### config.mk
export PLATFORM = ihp-sg13g2
export DESIGN_NAME = t_state_sequencer
export DESIGN_NICKNAME = d
export VERILOG_FILES = /design/src/rtl/t_state_sequencer.sv
export SDC_FILE = /design/constraint.sdc
export NUM_CORES = 1
export LEC_CHECK = 0
export ABC_AREA = 1
export BUFFER_PORTS_ARGS = -buffer_cell sg13g2_buf_2
export CAP_MARGIN = 10
export CELL_PAD_IN_SITES_DETAIL_PLACEMENT = 0
export CELL_PAD_IN_SITES_GLOBAL_PLACEMENT = 1
export CORE_UTILIZATION = 40
export CTS_CLUSTER_DIAMETER = 30
export DETAILED_ROUTE_END_ITERATION = 6
export GPL_TIMING_DRIVEN = 0
export PLACE_DENSITY = 0.84
export SYNTH_ARGS = -nofsm -noshare
export SYNTH_HDL_FRONTEND = slang
export SYNTH_SLANG_ARGS = --single-unit
export TNS_END_PERCENT = 50
### constraint.sdc
create_clock -name clk -period 1.55 [get_ports clk]
set_input_delay 0.155 -clock clk [delete_from_list [all_inputs] [get_ports clk]]
set_output_delay 0.155 -clock clk [all_outputs]
set_load 0.005 [all_outputs]
### src/rtl/t_state_sequencer.sv
// ---------------------------------------------------------------------------
// t_state_sequencer
//
// Generates the one-hot T-state strobes that pace one instruction cycle.
// There are two states, RUN and HALTED. Halt requests take effect at the next
// instruction boundary. A boundary is either the last T-state or an early clr.
// The sequencer also counts retired instructions.
//
// Ports:
//   clk        sole clock, all state updates on posedge
//   reset      synchronous active-high reset (state RUN, T held at zero)
//   clr        end the current instruction early (next T-state is T0)
//   hlt        halt request, taken at the next instruction boundary
//   resume     leave HALTED and start a new instruction at T0
//   step_mode  every instruction boundary enters HALTED
//   wait_req   stall, hold the current T-state (overrides clr)
//   T          registered one-hot T-state strobe, zero when halted or in reset
//   t_count    current T-state index
//   halted     high while in HALTED
//   instr_end  combinational, high in the cycle a boundary is taken
//   instr_cnt  completed instructions, modulo 2^INSTR_W
// ---------------------------------------------------------------------------
module t_state_sequencer #(
    parameter int unsigned NUM_T   = 8,
    parameter int unsigned INSTR_W = 16,
    localparam int unsigned CNT_W  = (NUM_T < 2) ? 1 : $clog2(NUM_T)
) (
    input  logic               clk,
    input  logic               reset,
    input  logic               clr,
    input  logic               hlt,
    input  logic               resume,
    input  logic               step_mode,
    input  logic               wait_req,
    output logic [NUM_T-1:0]   T,
    output logic [CNT_W-1:0]   t_count,
    output logic               halted,
    output logic               instr_end,
    output logic [INSTR_W-1:0] instr_cnt
);

    localparam logic [0:0] ST_RUN    = 1'b0;
    localparam logic [0:0] ST_HALTED = 1'b1;

    localparam logic [NUM_T-1:0] T_FIRST = NUM_T'(1);
    localparam logic [CNT_W-1:0] T_LAST  = CNT_W'(NUM_T - 1);

    logic [0:0]         state_q, state_d;
    logic [NUM_T-1:0]   t_q, t_d;
    logic [CNT_W-1:0]   cnt_q, cnt_d;
    logic [INSTR_W-1:0] icnt_q, icnt_d;
    logic               pend_q, pend_d;
    logic               running;
    logic               boundary;

    // After reset, T stays zero for one cycle in RUN before T0 is strobed.
    // Only a cycle with a live strobe may advance or end an instruction.
    assign running  = (state_q == ST_RUN) && (t_q != '0);
    assign boundary = running && !wait_req && (clr || (cnt_q == T_LAST));

    always_comb begin
        state_d   = state_q;
        t_d       = t_q;
        cnt_d     = cnt_q;
        icnt_d    = icnt_q;
        pend_d    = pend_q;
        instr_end = 1'b0;

        if (state_q == ST_RUN) begin
            pend_d = pend_q | hlt;
            if (!running) begin
                // Post-reset bubble: strobe T0 next cycle.
                t_d   = T_FIRST;
                cnt_d = '0;
            end else if (boundary) begin
                instr_end = !reset;
                icnt_d    = icnt_q + 1'b1;
                cnt_d     = '0;
                pend_d    = 1'b0;
                if (pend_q || hlt || step_mode) begin
                    state_d = ST_HALTED;
                    t_d     = '0;
                end else begin
                    t_d = T_FIRST;
                end
            end else if (!wait_req) begin
                cnt_d = cnt_q + 1'b1;
                t_d   = t_q << 1;
            end
        end else begin
            // hlt wins over resume while halted.
            if (resume && !hlt) begin
                state_d = ST_RUN;
                t_d     = T_FIRST;
                cnt_d   = '0;
            end
        end
    end

    always_ff @(posedge clk) begin
        if (reset) begin
            state_q <= ST_RUN;
            t_q     <= '0;
            cnt_q   <= '0;
            icnt_q  <= '0;
            pend_q  <= 1'b0;
        end else begin
            state_q <= state_d;
            t_q     <= t_d;
            cnt_q   <= cnt_d;
            icnt_q  <= icnt_d;
            pend_q  <= pend_d;
        end
    end

    assign T         = t_q;
    assign t_count   = cnt_q;
    assign halted    = (state_q == ST_HALTED);
    assign instr_cnt = icnt_q;

endmodule
### ihp-sg13g2_excerpts/config.mk
# From ihp-sg13g2/config.mk (excerpt)
# The design's config.mk overrides what is set with ?=.
export DONT_USE_CELLS += \
sg13g2_lgcp_1 \
sg13g2_sighold \
sg13g2_slgcp_1 \
sg13g2_dfrbp_2
export CORE_MARGIN ?= 17.5
export PLACE_DENSITY ?= 0.65
export MIN_ROUTING_LAYER    ?= Metal2
export MAX_ROUTING_LAYER    ?= Metal5
### ihp-sg13g2_excerpts/tech.lef
# From ihp-sg13g2/lef/sg13g2_tech.lef (excerpt)
LAYER Metal1
  TYPE ROUTING ;
  DIRECTION HORIZONTAL ;
  PITCH 0.42 ;
  WIDTH 0.16 ;
END Metal1
LAYER Metal2
  TYPE ROUTING ;
  DIRECTION VERTICAL ;
  PITCH 0.48 ;
  WIDTH 0.20 ;
END Metal2
LAYER Metal3
  TYPE ROUTING ;
  DIRECTION HORIZONTAL ;
  PITCH 0.42 ;
  WIDTH 0.20 ;
END Metal3
LAYER Metal4
  TYPE ROUTING ;
  DIRECTION VERTICAL ;
  PITCH 0.48 ;
  WIDTH 0.20 ;
END Metal4
LAYER Metal5
  TYPE ROUTING ;
  DIRECTION HORIZONTAL ;
  PITCH 0.42 ;
  WIDTH 0.20 ;
END Metal5
# From ihp-sg13g2/lef/sg13g2_stdcell.lef (excerpt)
SITE CoreSite
  CLASS CORE ;
  SIZE 0.48 BY 3.78 ;
END CoreSite
### ihp-sg13g2_excerpts/setRC.tcl
# From ihp-sg13g2/setRC.tcl (excerpt)
# kohm/um and pF/um, for estimates until the routed wires are extracted.
set_layer_rc -layer Metal2 -resistance 2.53519E-03 -capacitance 1.69121E-04
set_layer_rc -layer Metal3 -resistance 1.54329E-03 -capacitance 1.82832E-04
set_layer_rc -layer Metal4 -resistance 6.31424E-04 -capacitance 1.66454E-04
set_layer_rc -layer Metal5 -resistance 6.84051E-04 -capacitance 8.57431E-05
set_wire_rc -signal -resistance 2.07259E-03 -capacitance 1.73072E-04
set_wire_rc -clock -resistance 2.48603E-03 -capacitance 1.44812E-04
### ihp-sg13g2_excerpts/cells.lib
/* Parts of the Liberty data used for synthesis and timing (excerpt, values as in the source).
   Cells: for some kinds of gate, the type with the most total area after synthesis (run 1). Some
   cells of the worst setup path after layout (run 1) are included. Delay tables are given for some
   arcs of that path. Other cells, attributes and tables are omitted. */
/* ihp-sg13g2/lib/sg13g2_stdcell_typ_1p20V_25C.lib */
library (sg13g2_stdcell_typ_1p20V_25C) {
  delay_model : table_lookup;
  capacitive_load_unit (1,pf);
  leakage_power_unit : "1pW";
  time_unit : "1ns";
  voltage_unit : "1V";
  nom_temperature : 25;
  nom_voltage : 1.2;
  operating_conditions (sg13g2_stdcell_typ_1p20V_25C) {
    process : 1;
    temperature : 25;
    voltage : 1.2;
  }
  lu_table_template (TIMING_DELAY_7x7ds1) {
    variable_1 : input_net_transition;
    variable_2 : total_output_net_capacitance;
  }
  cell (sg13g2_a21oi_1) {
    area : 9.072;
    cell_leakage_power : 114.477;
    pin (Y) {
      direction : "output";
      function : "!((A1*A2)+B1)";
    }
    pin (A1) {
      direction : "input";
      capacitance : 0.00301392;
    }
    pin (A2) {
      direction : "input";
      capacitance : 0.00304949;
    }
    pin (B1) {
      direction : "input";
      capacitance : 0.00287829;
    }
  }
  cell (sg13g2_dfrbpq_1) {
    area : 48.9888;
    cell_leakage_power : 510.516;
    pin (Q) {
      direction : "output";
      function : "IQ";
    }
    pin (CLK) {
      direction : "input";
      capacitance : 0.00276968;
    }
    pin (D) {
      direction : "input";
      capacitance : 0.00141962;
    }
    pin (RESET_B) {
      direction : "input";
      capacitance : 0.00508666;
    }
    ff (IQ,IQN) {
      clear : "RESET_B'";
      clocked_on : "CLK";
      next_state : "D";
    }
  }
  cell (sg13g2_inv_2) {
    area : 7.2576;
    pin (Y) {
      direction : "output";
      function : "!(A)";
      timing () {
        related_pin : "A";
        timing_sense : negative_unate;
        timing_type : combinational;
        cell_rise (TIMING_DELAY_7x7ds1) {
          index_1 ("0.0186, 0.0966, 0.174, 0.3294, 0.6408, 1.263, 2.5074");
          index_2 ("0.001, 0.0468, 0.078, 0.1296, 0.216, 0.36, 0.6");
          values ( \
            "0.0178818, 0.0843021, 0.127549, 0.198992, 0.318416, 0.517816, 0.849262", \
            "0.0336635, 0.126716, 0.171697, 0.243441, 0.362913, 0.562381, 0.893961", \
            "0.0413265, 0.160105, 0.210484, 0.285225, 0.40538, 0.604393, 0.936297", \
            "0.0504743, 0.212087, 0.275556, 0.362528, 0.490817, 0.692684, 1.02415", \
            "0.0607632, 0.287058, 0.372857, 0.486796, 0.641531, 0.862875, 1.20346", \
            "0.0707555, 0.383972, 0.507, 0.661913, 0.86813, 1.14253, 1.5285", \
            "0.0768273, 0.504002, 0.678295, 0.903117, 1.18919, 1.56176, 2.05379" \
          );
        }
      }
    }
    pin (A) {
      direction : "input";
      capacitance : 0.00567488;
    }
  }
  cell (sg13g2_nand2_1) {
    area : 7.2576;
    cell_leakage_power : 81.2456;
    pin (Y) {
      direction : "output";
      function : "!(A*B)";
    }
    pin (A) {
      direction : "input";
      capacitance : 0.00288593;
    }
    pin (B) {
      direction : "input";
      capacitance : 0.00297812;
    }
  }
  cell (sg13g2_nand2_2) {
    area : 10.8864;
    pin (Y) {
      direction : "output";
      function : "!(A*B)";
      timing () {
        related_pin : "A";
        timing_sense : negative_unate;
        timing_type : combinational;
        cell_fall (TIMING_DELAY_7x7ds1) {
          index_1 ("0.0186, 0.0966, 0.174, 0.3294, 0.6408, 1.263, 2.5074");
          index_2 ("0.001, 0.0468, 0.078, 0.1296, 0.216, 0.36, 0.6");
          values ( \
            "0.027759, 0.128487, 0.194985, 0.3049, 0.488909, 0.795165, 1.30555", \
            "0.0486642, 0.169885, 0.237191, 0.347275, 0.531201, 0.837848, 1.34838", \
            "0.0604594, 0.205843, 0.277278, 0.388975, 0.572965, 0.879277, 1.39052", \
            "0.0763355, 0.262417, 0.345925, 0.467489, 0.655471, 0.962134, 1.4726", \
            "0.099341, 0.346731, 0.452737, 0.598365, 0.809961, 1.12933, 1.64114", \
            "0.131764, 0.467953, 0.607116, 0.796369, 1.05556, 1.42464, 1.97195", \
            "0.178595, 0.631576, 0.82412, 1.07624, 1.41814, 1.88283, 2.53313" \
          );
        }
      }
    }
    pin (A) {
      direction : "input";
      capacitance : 0.00559162;
    }
    pin (B) {
      direction : "input";
      capacitance : 0.00571313;
    }
  }
  cell (sg13g2_nor2_1) {
    area : 7.2576;
    cell_leakage_power : 82.9235;
    pin (Y) {
      direction : "output";
      function : "!(A+B)";
    }
    pin (A) {
      direction : "input";
      capacitance : 0.00304068;
    }
    pin (B) {
      direction : "input";
      capacitance : 0.00291906;
    }
  }
  cell (sg13g2_nor3_2) {
    area : 16.3296;
    pin (Y) {
      direction : "output";
      function : "!(A+B+C)";
      timing () {
        related_pin : "C";
        timing_sense : negative_unate;
        timing_type : combinational;
        cell_rise (TIMING_DELAY_7x7ds1) {
          index_1 ("0.0186, 0.0966, 0.174, 0.3294, 0.6408, 1.263, 2.5074");
          index_2 ("0.001, 0.0468, 0.078, 0.1296, 0.216, 0.36, 0.6");
          values ( \
            "0.0462979, 0.253526, 0.390759, 0.617562, 0.997037, 1.62928, 2.68308", \
            "0.0695274, 0.282839, 0.420789, 0.648393, 1.02916, 1.66096, 2.71514", \
            "0.0837911, 0.313448, 0.451341, 0.678827, 1.05892, 1.69223, 2.74592", \
            "0.103388, 0.372808, 0.514885, 0.74282, 1.1224, 1.75539, 2.80949", \
            "0.131708, 0.469908, 0.631673, 0.872589, 1.25616, 1.88833, 2.94145", \
            "0.171893, 0.606864, 0.806901, 1.08925, 1.50625, 2.1514, 3.20189", \
            "0.229713, 0.794729, 1.05377, 1.40776, 1.91268, 2.63493, 3.73142" \
          );
        }
      }
    }
    pin (A) {
      direction : "input";
      capacitance : 0.00575969;
    }
    pin (B) {
      direction : "input";
      capacitance : 0.0057518;
    }
    pin (C) {
      direction : "input";
      capacitance : 0.00557185;
    }
  }
}
After elaboration in Yosys (flattened, before gate mapping). Index checks and enable logic that the tools add are counted.

Eq/ne operators: 3. Reduce and logical (&&, ||, !) cells: 13. Divide/modulo/power cells: 0. Bitwise gates (word level): 2. $mul: 0. Mux-type cells: 21. Shifts and indexed selects: 0. Order comparisons: 0. Add/sub/neg operators: 2.

Operators by type and width (number): two-way mux 8 bit (5); adder 16 x 1 -> 16 bit, second input constant (1); two-way mux 3 bit (5); two-way mux 1 bit (11); nonzero test 8 bit (1); logical AND 1 bit (4); != test 4 x 3 -> 1 bit, second input constant (1); adder 3 x 1 -> 3 bit, second input constant (1); == test 3 bit, second input constant (1); zero test 1 bit (3); logical OR 1 bit (3); AND reduction 3 bit (1); != test 2 x 1 -> 1 bit, second input constant (1); AND reduction 2 bit (1); NOT 1 bit (1); OR 1 bit (1).

Bits in writable memories: 0. Memory bits (read-only): 0. Bits in latches: 0. Input port bits: 7. Memories kept: 0. Register bits after elaboration: 29. Logic and storage cells: 46. Output and inout port bits: 29.

Logic depth before layout (Yosys ltp). Gate-level depths: netlist (run 1).

Depth in word-level cells: 7. Mapped depth: 12. Depth with buffers taken out: 12.

Least setup slack after synthesis (run 1). OpenSTA, ideal clock, no wires.

Path type: flip-flop to flip-flop. Start point: register cnt_q[0] (netlist: t_count[0]). End point: register icnt_q[11] (netlist: instr_cnt[11]). Arrival: 1018 ps. Path slack: 407 ps. Clock period less this slack: 1143 ps. Cell stages (with the launch flop): 12. Required time: 1425 ps. Cell sequence: dfrbpq_1 nand2_2 inv_2 nand2_2 a21oi_2 nand2_2 nor2_2 and2_2 nand2_2 nor3_2 and2_1 nor3_2.

Cells in the longest elaborated chain, start to end: 4.

Ends and longest elaborated chain: start, declared (RTL line 50) `logic [CNT_W-1:0] cnt_q, cnt_d;`; start signal, assigned (RTL line 110) `cnt_q <= cnt_d;`; == test 3 bit (RTL line 59) `assign boundary = running && !wait_req && (clr || (cnt_q == T_LAST));`; logical OR 1 bit (RTL line 59); logical AND 1 bit (RTL line 59); AND reduction 3 bit (no source line); end signal, assigned (RTL line 111) `icnt_q <= icnt_d;`; end, declared (RTL line 51) `logic [INSTR_W-1:0] icnt_q, icnt_d;`.

No other way between the ends. A chain may end at the register's enable or synchronous reset.

Worst setup path in the final report (run 1). Ends and elaborated chain as after synthesis.

Cells and area after synthesis (run 1), for the excerpt's cell types.
Instances and area: dfrbpq_1 (number 29, area of all instances 1420.7 um^2); nor2_1 (number 30, area of all instances 217.7 um^2); nand2_1 (number 16, area of all instances 116.1 um^2); a21oi_1 (number 12, area of all instances 108.9 um^2); nand2_2 (number 6, area of all instances 65.3 um^2); nor3_2 (number 3, area of all instances 49.0 um^2); inv_2 (number 2, area of all instances 14.5 um^2); other types (18) (number 67, area of all instances 618.4 um^2); all cells (number 165, area of all instances 2610.6 um^2).

Worst setup path after layout (run 1), arc by arc. With extracted wires. A load is pins plus wire; the timer also models wire resistance, so a delay can differ from the table's value at that load.

Path type: flip-flop to flip-flop. Launch clock arrival: 0.2131 ns.

Arcs: dfrbpq_1 (pins CLK -> Q, edges rise -> rise, wire delay to the input 0.0000 ns, slew at the input 0.0376 ns, load 0.0196 pF, cell delay 0.2198 ns, output arrival 0.4330 ns); nand2_2 (pins A -> Y, edges rise -> fall, wire delay to the input 0.0001 ns, slew at the input 0.0872 ns, load 0.0093 pF, cell delay 0.0675 ns, output arrival 0.5006 ns); inv_2 (pins A -> Y, edges fall -> rise, wire delay to the input 0.0000 ns, slew at the input 0.0497 ns, load 0.0102 pF, cell delay 0.0397 ns, output arrival 0.5403 ns); nand2_2 (pins A -> Y, edges rise -> fall, wire delay to the input 0.0001 ns, slew at the input 0.0325 ns, load 0.0110 pF, cell delay 0.0542 ns, output arrival 0.5947 ns); a21oi_2 (pins A1 -> Y, edges fall -> rise, wire delay to the input 0.0001 ns, slew at the input 0.0475 ns, load 0.0109 pF, cell delay 0.0818 ns, output arrival 0.6766 ns); nand2_2 (pins B -> Y, edges rise -> fall, wire delay to the input 0.0001 ns, slew at the input 0.0697 ns, load 0.0510 pF, cell delay 0.1659 ns, output arrival 0.8425 ns); nor2_2 (pins B -> Y, edges fall -> rise, wire delay to the input 0.0010 ns, slew at the input 0.1627 ns, load 0.0142 pF, cell delay 0.1177 ns, output arrival 0.9613 ns); and2_2 (pins A -> X, edges rise -> rise, wire delay to the input 0.0001 ns, slew at the input 0.0966 ns, load 0.0134 pF, cell delay 0.1396 ns, output arrival 1.1010 ns); nand2_2 (pins A -> Y, edges rise -> fall, wire delay to the input 0.0001 ns, slew at the input 0.0459 ns, load 0.0146 pF, cell delay 0.0670 ns, output arrival 1.1681 ns); nor3_2 (pins C -> Y, edges fall -> rise, wire delay to the input 0.0002 ns, slew at the input 0.0578 ns, load 0.0128 pF, cell delay 0.1122 ns, output arrival 1.2804 ns); and2_1 (pins A -> X, edges rise -> rise, wire delay to the input 0.0001 ns, slew at the input 0.1158 ns, load 0.0062 pF, cell delay 0.1200 ns, output arrival 1.4004 ns); nor3_2 (pins C -> Y, edges rise -> fall, wire delay to the input 0.0000 ns, slew at the input 0.0403 ns, load 0.0019 pF, cell delay 0.0290 ns, output arrival 1.4295 ns).

Arrival: 1.4295 ns. Required time: 1.6424 ns. Path slack: 0.2129 ns.

==> results.toml, run 1 <==
[outcome]
run_status = "finished clean"

[critical_path]
path_cells = "nand2_2 -> inv_2 -> nand2_2 -> a21oi_2 -> nand2_2 -> nor2_2 -> and2_2 -> nand2_2 -> nor3_2 -> and2_1 -> nor3_2"
critPathKind = "reg2reg"
r2r_slack_ns = 0.21
critical_path.max_stage_delay_ns = 0.22
crit_path_end_kind = "flop"
startpoint = "t_count[0]"
cp.required_ns = 1.64
cp_slowest_cell = "dfrbpq_1"
r2r_cells = 11
critPathLaunchType = "flop"
r2r-start = "t_count[0]"
cp_common_cell = "nand2_2"
r2r-end = "instr_cnt[11]"
worstPathMaxFanout = 8
cp.arrival_ns = 1.43

[yosys]
yosys_warnings = 1
synth_mux_area_frac = 0
post-synth-top-area-fraction = 0.544
synth_comb_area_leader = "simple AND/OR/NAND/NOR gates"
synth.area.top_cells = "dfrbpq_1 54%, nor2_1 8.3%, nor3_1 5.2%"
syn_avg_cell_area_um2 = 15.8
synth_xor_area_frac = 0.0167
syn_inst = 165
synth-seq-cells = 29
ys.flop_type = "dfrbpq_1"
synth.most_common_cell = "nor2_1"
synthTopCellsByCount = "30 x nor2_1, 29 x dfrbpq_1, 16 x inv_1, 16 x nand2_1, 15 x nor3_1"
yosysSeqAreaShare = 0.544
synth_cell_type_count = 25
syn_area_um2 = 2610
synth-simple-area-share = 0.286
synth_top_cell_by_area = "dfrbpq_1"
synth_compound_area_frac = 0.0979

[timing]
grt_setup_unrepaired = "no"
post-route-period-util = 0.863
slew_viol_final = 0
setup_viol = 0
slew_headroom = 0.927
worstMarginPinSlew_ns = 0.184
worst_slack_ns = 0.213
drv_fanout = 0
max_freq_mhz = 748
period_needed_ns = 1.34
skew_ns = 0.00532
tns_ns = 0
hold_viol = 0

[min_path]
hold_class = "in2reg"
worstHoldStart = "reset"
min_path_cells = 2
min_to = "instr_cnt[6]"

[floorplanning]
fp.dieW_um = 116
dieArea_um2 = 13400
die_y_um = 116
fp.coreArea_um2 = 6360
taps = 0
start_util = 0.410
num_rows = 21
pin_count = 36

[clock_network]
cts.sinks = 29
clock_latency_ns = 0.22
clkTransAtPathRegs_ns = 0.04
hold_buffers = 0
cts_root_buf = "buf_4"
cts_max_level = 3
numCtsBuffers = 9
cts_tree = "built"
cts.repair.resized = 0
cts_buffer_depth = 2
postCtsSetupRepairBufs = 0

[finish]
post-route-util = 0.518
drive_gt1_frac = 0.263
diodes = 0
final_cell_count_no_fill = 243
syn_to_final_growth_pct = 26.3
fin_nets = 249

[route]
post-route-drc-count = 0
routedWlPerCell_um = 18.7
vias_per_cell = 4.92
drt_iter0_drc = 56
antenna_left = 0
num_vias = 1195
routed_wl_um = 4550
dr.pass1.iters = 4

[power]
p_per_area_nw_per_um2 = 504
ir_drop_mv = 6.18
p_leak_nw = 200

[grt]
grtUsagemetal3 = 0.0768
grt_pass1_wl_um = 7470
grt.busiest_layer = "Metal2"
grtUsagemetal2 = 0.131
grt_pass1_vias = 1244
antenna_found_initial = 0
gr-usage-metal4 = 0
track_usage = 0.0502
grt_max_degree = 9
overflow = 0

[place]
dp_cells = 231
place_hpwl_um = 3580
preCtsSetupSlack_ns = 0.212
gp_congestion = 0.479
numPortBuffers = 34

[flow_run]
drv_cap = 0
## worst max-delay path, delay by kind of cell (launching register included)
family                 cells  cell delay (ns)
AND/OR/NAND/NOR            9             0.88
flip-flops                 1             0.22
AO/OA/AOI/OAI              1             0.08
buffers and inverters      1             0.04
## how the worst max path moves through the flow
stage / cells past startpoint / to
after global placement: 11 / instr_cnt[11]
after detailed placement: 11 / instr_cnt[11]
after floorplan: 11 / instr_cnt[11]
after global routing: 11 / instr_cnt[11]
final: 11 / instr_cnt[11]
after CTS: 11 / instr_cnt[11]
## placed cells by master (no fill, tap or decap), drive strengths merged
cell,synthesis,routed
nand3b,1,1
xor2,1,1
nor2b,7,7
nand3,4,4
inv,18,21
nor3,18,18
a21o,1,1
a21oi,14,14
nor2,31,31
and2,2,2
buf,4,51
tiehi,1,29
xnor2,2,2
o21ai,2,2
a22oi,8,8
nand2,22,22
dfrbpq,29,29
## power breakdown
part | switching, W | internal [W]
combinational | 0.000111 | 0.0000747
sequential | 0.0000201 | 0.00106
clock | 0.000183 | 0.000218
total | 0.000314 | 0.00135
## sequential cells by signal (all words and copies together) (netlist names)
name,cells
T,8
instr_cnt,16
pend_q,1
halted,1
t_count,3
## metrics by stage
stage / power [W] / hold slack, ns / cell area (µm²)
3_5_place_dp: 0.00127 / 0.308 / 3150
4_1_cts: 0.00167 / 0.0937 / 3300
5_1_grt: 0.00175 / 0.0811 / 3300
3_3_place_gp: 0.00127 / 0.302 / 3120
6_report: 0.00166 / 0.0985 / 3300
2_1_floorplan: 0.00121 / 0.296 / 2810
## layer usage
layer,wire length (µm),part of all wire
Metal2,2500,0.55
Metal3,2030,0.44
Metal4,26,0.0057
Metal5,0,0
## cells by family (layout without fill, tap and decap cells)
family | count (synthesis) | after routing
buffers and inverters | 22 | 72
flip-flops | 29 | 29
AND/OR/NAND/NOR | 85 | 85
other | 1 | 29
XOR/XNOR | 3 | 3
AO/OA/AOI/OAI | 25 | 25
## cell type report
class | count | area, µm²
fillers | 397 | 3060
repair buffers | 38 | 337
inverters | 18 | 102
flip-flops and latches | 29 | 1420
tie cells | 29 | 210
multi-input cells | 113 | 1050
clock buffers | 9 | 131
plain buffers | 4 | 36.3
clock inverters | 3 | 16.3
Note: power is estimated with default switching activity, not from simulation.
==> run 2, diff against run 1 <==
--- a/config.mk
+++ b/config.mk
@@ -10,11 +10,11 @@
 export CAP_MARGIN = 10
 export CELL_PAD_IN_SITES_DETAIL_PLACEMENT = 0
 export CELL_PAD_IN_SITES_GLOBAL_PLACEMENT = 1
-export CORE_UTILIZATION = 40
+export CORE_UTILIZATION = 42
 export CTS_CLUSTER_DIAMETER = 30
 export DETAILED_ROUTE_END_ITERATION = 6
 export GPL_TIMING_DRIVEN = 0
-export PLACE_DENSITY = 0.84
+export PLACE_DENSITY = 0.88
 export SYNTH_ARGS = -nofsm -noshare
 export SYNTH_HDL_FRONTEND = slang
 export SYNTH_SLANG_ARGS = --single-unit
==> run 2 against run 1 <==
Net effect: first-iteration DRC count shrank 1.8%; clock skew is essentially flat; setup slack gained 0.042 ns; sequential share of layout area is the same; non-clock buffer count is the same; critical path type unchanged; largest power group unchanged.
==> results.toml, run 2 (synthesized netlist as in run 1, its figures left out) <==
[power]
ir_drop_mv = 4.15
p_leak_nw = 172
p_per_area_nw_per_um2 = 503

[finish]
largest_register_ffs = 16
final_cell_count_no_fill = 243
fin_nets = 249
syn_to_final_growth_pct = 26.3
diodes = 0
layout.cells.most_common_list = "34 x buf_2, 30 x nor2_1, 29 x dfrbpq_1, 29 x tiehi, 19 x inv_1"
layout_commonest_cell = "buf_2"
drive_gt1_frac = 0.263
post-route-util = 0.558

[grt]
overflow = 0
grt_max_degree = 9
grt_pass1_wl_um = 7490
antenna_found_initial = 0
track_usage = 0.0546
grt_pass1_vias = 1306

[place]
dp_cells = 231
numPortBuffers = 34
gp_congestion = 0.467
place_hpwl_um = 3650

[route]
dr.pass1.iters = 4
post-route-drc-count = 0
vias_per_cell = 4.87
num_vias = 1184
routedWlPerCell_um = 18.5
antenna_left = 0
routed_wl_um = 4500
drt_iter0_drc = 55

[clock_network]
postCtsSetupRepairBufs = 0
clkTransAtPathRegs_ns = 0.04
cts_max_level = 3
cts_root_buf = "buf_4"
cts_tree = "built"
hold_buffers = 0
cts.sinks = 29
numCtsBuffers = 9
cts.repair.resized = 0
clock_latency_ns = 0.23
cts_buffer_depth = 2

[timing]
slew_viol_final = 0
skew_ns = 0.00535
worstMarginPinSlew_ns = 0.170
slew_headroom = 0.932
drv_fanout = 0
max_freq_mhz = 772
hold_viol = 0
grt_setup_unrepaired = "no"
period_needed_ns = 1.30
tns_ns = 0
setup_viol = 0
post-route-period-util = 0.836

[floorplanning]
taps = 0
die_y_um = 114
dieArea_um2 = 13000
fp.coreArea_um2 = 5910
start_util = 0.441
pin_count = 36
fp.dieW_um = 114
num_rows = 20

[critical_path]
worstPathMaxFanout = 8
crit_path_end_kind = "flop"
r2r_slack_ns = 0.25
critical_path.max_stage_delay_ns = 0.22
cp_slowest_cell = "dfrbpq_1"
path_delay_family = "simple AND/OR/NAND/NOR gates"
cp.arrival_ns = 1.40
critPathLaunchType = "flop"
cp.required_ns = 1.66
critPathKind = "reg2reg"
cp_common_cell = "nand2_2"
path_buf_inv = 1
path_cells = "nand2_2 -> inv_2 -> nand2_2 -> a21oi_2 -> nand2_2 -> nor2_2 -> and2_2 -> nand2_2 -> nor3_2 -> and2_1 -> nor3_2"

[flow_run]
drv_cap = 0

[min_path]
hold_class = "in2reg"

[outcome]
run_status = "finished clean"
==> run 2: cell type report <==
| class | instances | area (µm²) |
|---|---|---|
| buffer | 4 | 36.3 |
| clock buffer | 9 | 131 |
| clock inverter | 3 | 16.3 |
| fill | 364 | 2620 |
| inverter | 18 | 102 |
| multi-input combinational | 113 | 1050 |
| sequential | 29 | 1420 |
| tie | 29 | 210 |
| timing repair buffer | 38 | 337 |
==> run 2: final timing paths <==
kind | depth (start not counted) | end | start
worst max-delay path | 11 | instr_cnt[11] | t_count[0]
worst min-delay path | 2 | instr_cnt[6] | reset
worst max register to register | 11 | instr_cnt[11] | t_count[0]
worst min register to register | 2 | instr_cnt[3] | instr_cnt[3]
==> run 2: routing by layer <==
| layer | wire length, µm | GRT usage | vias up |
|---|---|---|---|
| Metal1 | - | - | 687 |
| Metal2 | 2420 | 0.137 | 497 |
| Metal3 | 2080 | 0.0868 | 0 |
| Metal4 | 0 | 0 | 0 |
| Metal5 | 0 | 0 | - |
==> run 2: through the flow <==
step                area, µm²  total power [W]  hold WS (ns)  setup slack (ns)
global route             3300          0.00174        0.0739            0.0904
floorplan                2810          0.00121         0.296             0.407
detailed placement       3150          0.00127         0.316             0.244
finish                   3300          0.00166        0.0901             0.255
global placement         3120          0.00127         0.309             0.260
CTS                      3300          0.00167        0.0831             0.236
==> run 2: report_power, final <==
| group | total [W] | switching, W | internal (W) |
|---|---|---|---|
| registers | 0.00108 | 0.0000203 | 0.00106 |
| clock network | 0.000401 | 0.000183 | 0.000217 |
| logic | 0.000181 | 0.000107 | 0.0000746 |
==> run 3, diff against run 2 <==
==> constraint.sdc (replaced) <==
create_clock -name clk -period 1.35 [get_ports clk]
set_input_delay 0.135 -clock clk [delete_from_list [all_inputs] [get_ports clk]]
set_output_delay 0.135 -clock clk [all_outputs]
set_load 0.005 [all_outputs]
==> run 3 against run 2 <==
Net effect: final cell count is 7.0% higher; routed wire length is 10% higher; setup slack got worse by 0.22 ns; core utilization rose by 3.1 points; highest routed layer is now Metal4; clock skew barely moved; largest cell class unchanged; via count is 8.8% higher; worst hold slack lost 0.013 ns.
==> results.toml, run 3 (synthesized netlist as in run 1, its figures left out) <==
[route]
routed_wl_um = 4960
num_vias = 1288
post-route-drc-count = 0
routedWlPerCell_um = 19.1
antenna_left = 0
vias_per_cell = 4.95
dr.pass1.iters = 4
drt_iter0_drc = 61

[grt]
grt_pass1_vias = 1306
grt_pass1_wl_um = 7490
track_usage = 0.0546
antenna_found_initial = 0
overflow = 0
grt_max_degree = 9

[critical_path]
cp.required_ns = 1.46
worstPathMaxFanout = 8
critPathLaunchType = "flop"
r2r-end = "instr_cnt[11]"
r2r-start = "T[3]"
crit_path_end_kind = "flop"
r2r_slack_ns = 0.04
r2r_cells = 11
critPathKind = "reg2reg"
cp.arrival_ns = 1.42

[timing]
period_needed_ns = 1.31
worstMarginPinSlew_ns = 0.192
slew_viol_final = 0
drv_fanout = 0
post-route-period-util = 0.971
hold_viol = 0
slew_headroom = 0.923
worst_slack_ns = 0.0390
grt_setup_unrepaired = "yes"
max_freq_mhz = 763
setup_viol = 0
skew_ns = 0.00533

[power]
p_leak_nw = 163
internal_power_w = 0.00156
p_seq_frac = 0.642
switchingPower_w = 0.000368
p_comb_frac = 0.119
p_per_area_nw_per_um2 = 555
ir_drop_mv = 5.80
power_frac_clock = 0.239
p_sw_frac = 0.190

[floorplanning]
start_util = 0.441
dieArea_um2 = 13000
fp.dieW_um = 114
pin_count = 36
taps = 0
die_y_um = 114
num_rows = 20
fp.coreArea_um2 = 5910

[finish]
layout_commonest_cell = "buf_2"
fin_nets = 266
diodes = 0
largest_register_ffs = 16
syn_to_final_growth_pct = 33.4
drive_gt1_frac = 0.323
layout.cells.most_common_list = "34 x buf_2, 29 x tiehi, 28 x nor2_1"
fin_area_um2 = 3480
post-route-util = 0.589

[clock_network]
cts_buffer_depth = 2
cts_root_buf = "buf_4"
cts_tree = "built"
clock_latency_ns = 0.22
hold_buffers = 0
clkTransAtPathRegs_ns = 0.04
numCtsBuffers = 9
cts.sinks = 29
cts_max_level = 3

[place]
gp_congestion = 0.467
place_hpwl_um = 3650
numPortBuffers = 34
placed_area_um2 = 3150
preCtsSetupSlack_ns = 0.0441

[flow_run]
drv_cap = 0

[min_path]
hold_class = "in2reg"
min_path_cells = 2
worstHoldStart = "reset"
min_to = "instr_cnt[8]"

[outcome]
run_status = "finished clean"
[run 3: cell type report]
class | instances | area (µm²)
fillers | 351 | 2430
clock buffers | 9 | 131
multi-input cells | 113 | 1080
clock inverters | 3 | 16.3
flip-flops and latches | 29 | 1440
repair buffers | 55 | 461
tie cells | 29 | 210
plain buffers | 4 | 36.3
inverters | 18 | 105
[run 3: worst max path at each step]
stage / start / slack (ns) / endpoint
3_3_place_gp: T[2] / 0.06 / instr_cnt[11]
2_1_floorplan: t_count[0] / 0.21 / instr_cnt[11]
6_report: T[3] / 0.04 / instr_cnt[11]
3_5_place_dp: T[2] / 0.04 / instr_cnt[11]
4_1_cts: t_count[0] / 0.04 / instr_cnt[11]
5_1_grt: T[3] / -0.08 / instr_cnt[11]
[run 3: critical path, cell delays in order (launching register included)]
cell and delay [ns]:
dfrbpq_1 0.21, nor2_1 0.04, nand2_1 0.04, nor2_1 0.04, a21oi_2 0.10, nand2_2 0.17, nor2_2 0.11, and2_2 0.13
nand2_2 0.07, nor3_2 0.13, and2_1 0.12, nor3_2 0.03
[run 3: power groups by stage]
stage,clock (W),sequential (W),combinational [W]
CTS,0.000474,0.00124,0.000210
global placement,0,0.00125,0.000204
floorplan,0,0.00125,0.000142
finish,0.000461,0.00124,0.000230
global route,0.000516,0.00125,0.000260
detailed placement,0,0.00125,0.000209
[run 3: timing repair]
action / 4_1_cts / 5_1_grt
hold endpoints to repair: 0 / 0
setup buffers: 0 / 17
endpoints found under the setup margin: 0 / 18
gates resized for setup: 0 / 21
[run 3: stage by stage]
step	power [W]	hold slack (ns)	cells	setup TNS (ns)
CTS	0.00192	0.0631	243	0
finish	0.00193	0.0769	260	0
detailed placement	0.00146	0.300	231	0
global route	0.00202	0.0747	260	-0.491
global placement	0.00145	0.309	227	0
floorplan	0.00139	0.296	193	0
[run 3: layer usage]
metal   wire length, µm  track usage  vias to the layer above  part of all wire
Metal5                0            0                        -                 0
Metal4               50            0                        0             0.010
Metal3             2180       0.0868                        7              0.44
Metal2             2730        0.137                      555              0.55
Metal1                -            -                      726                 -
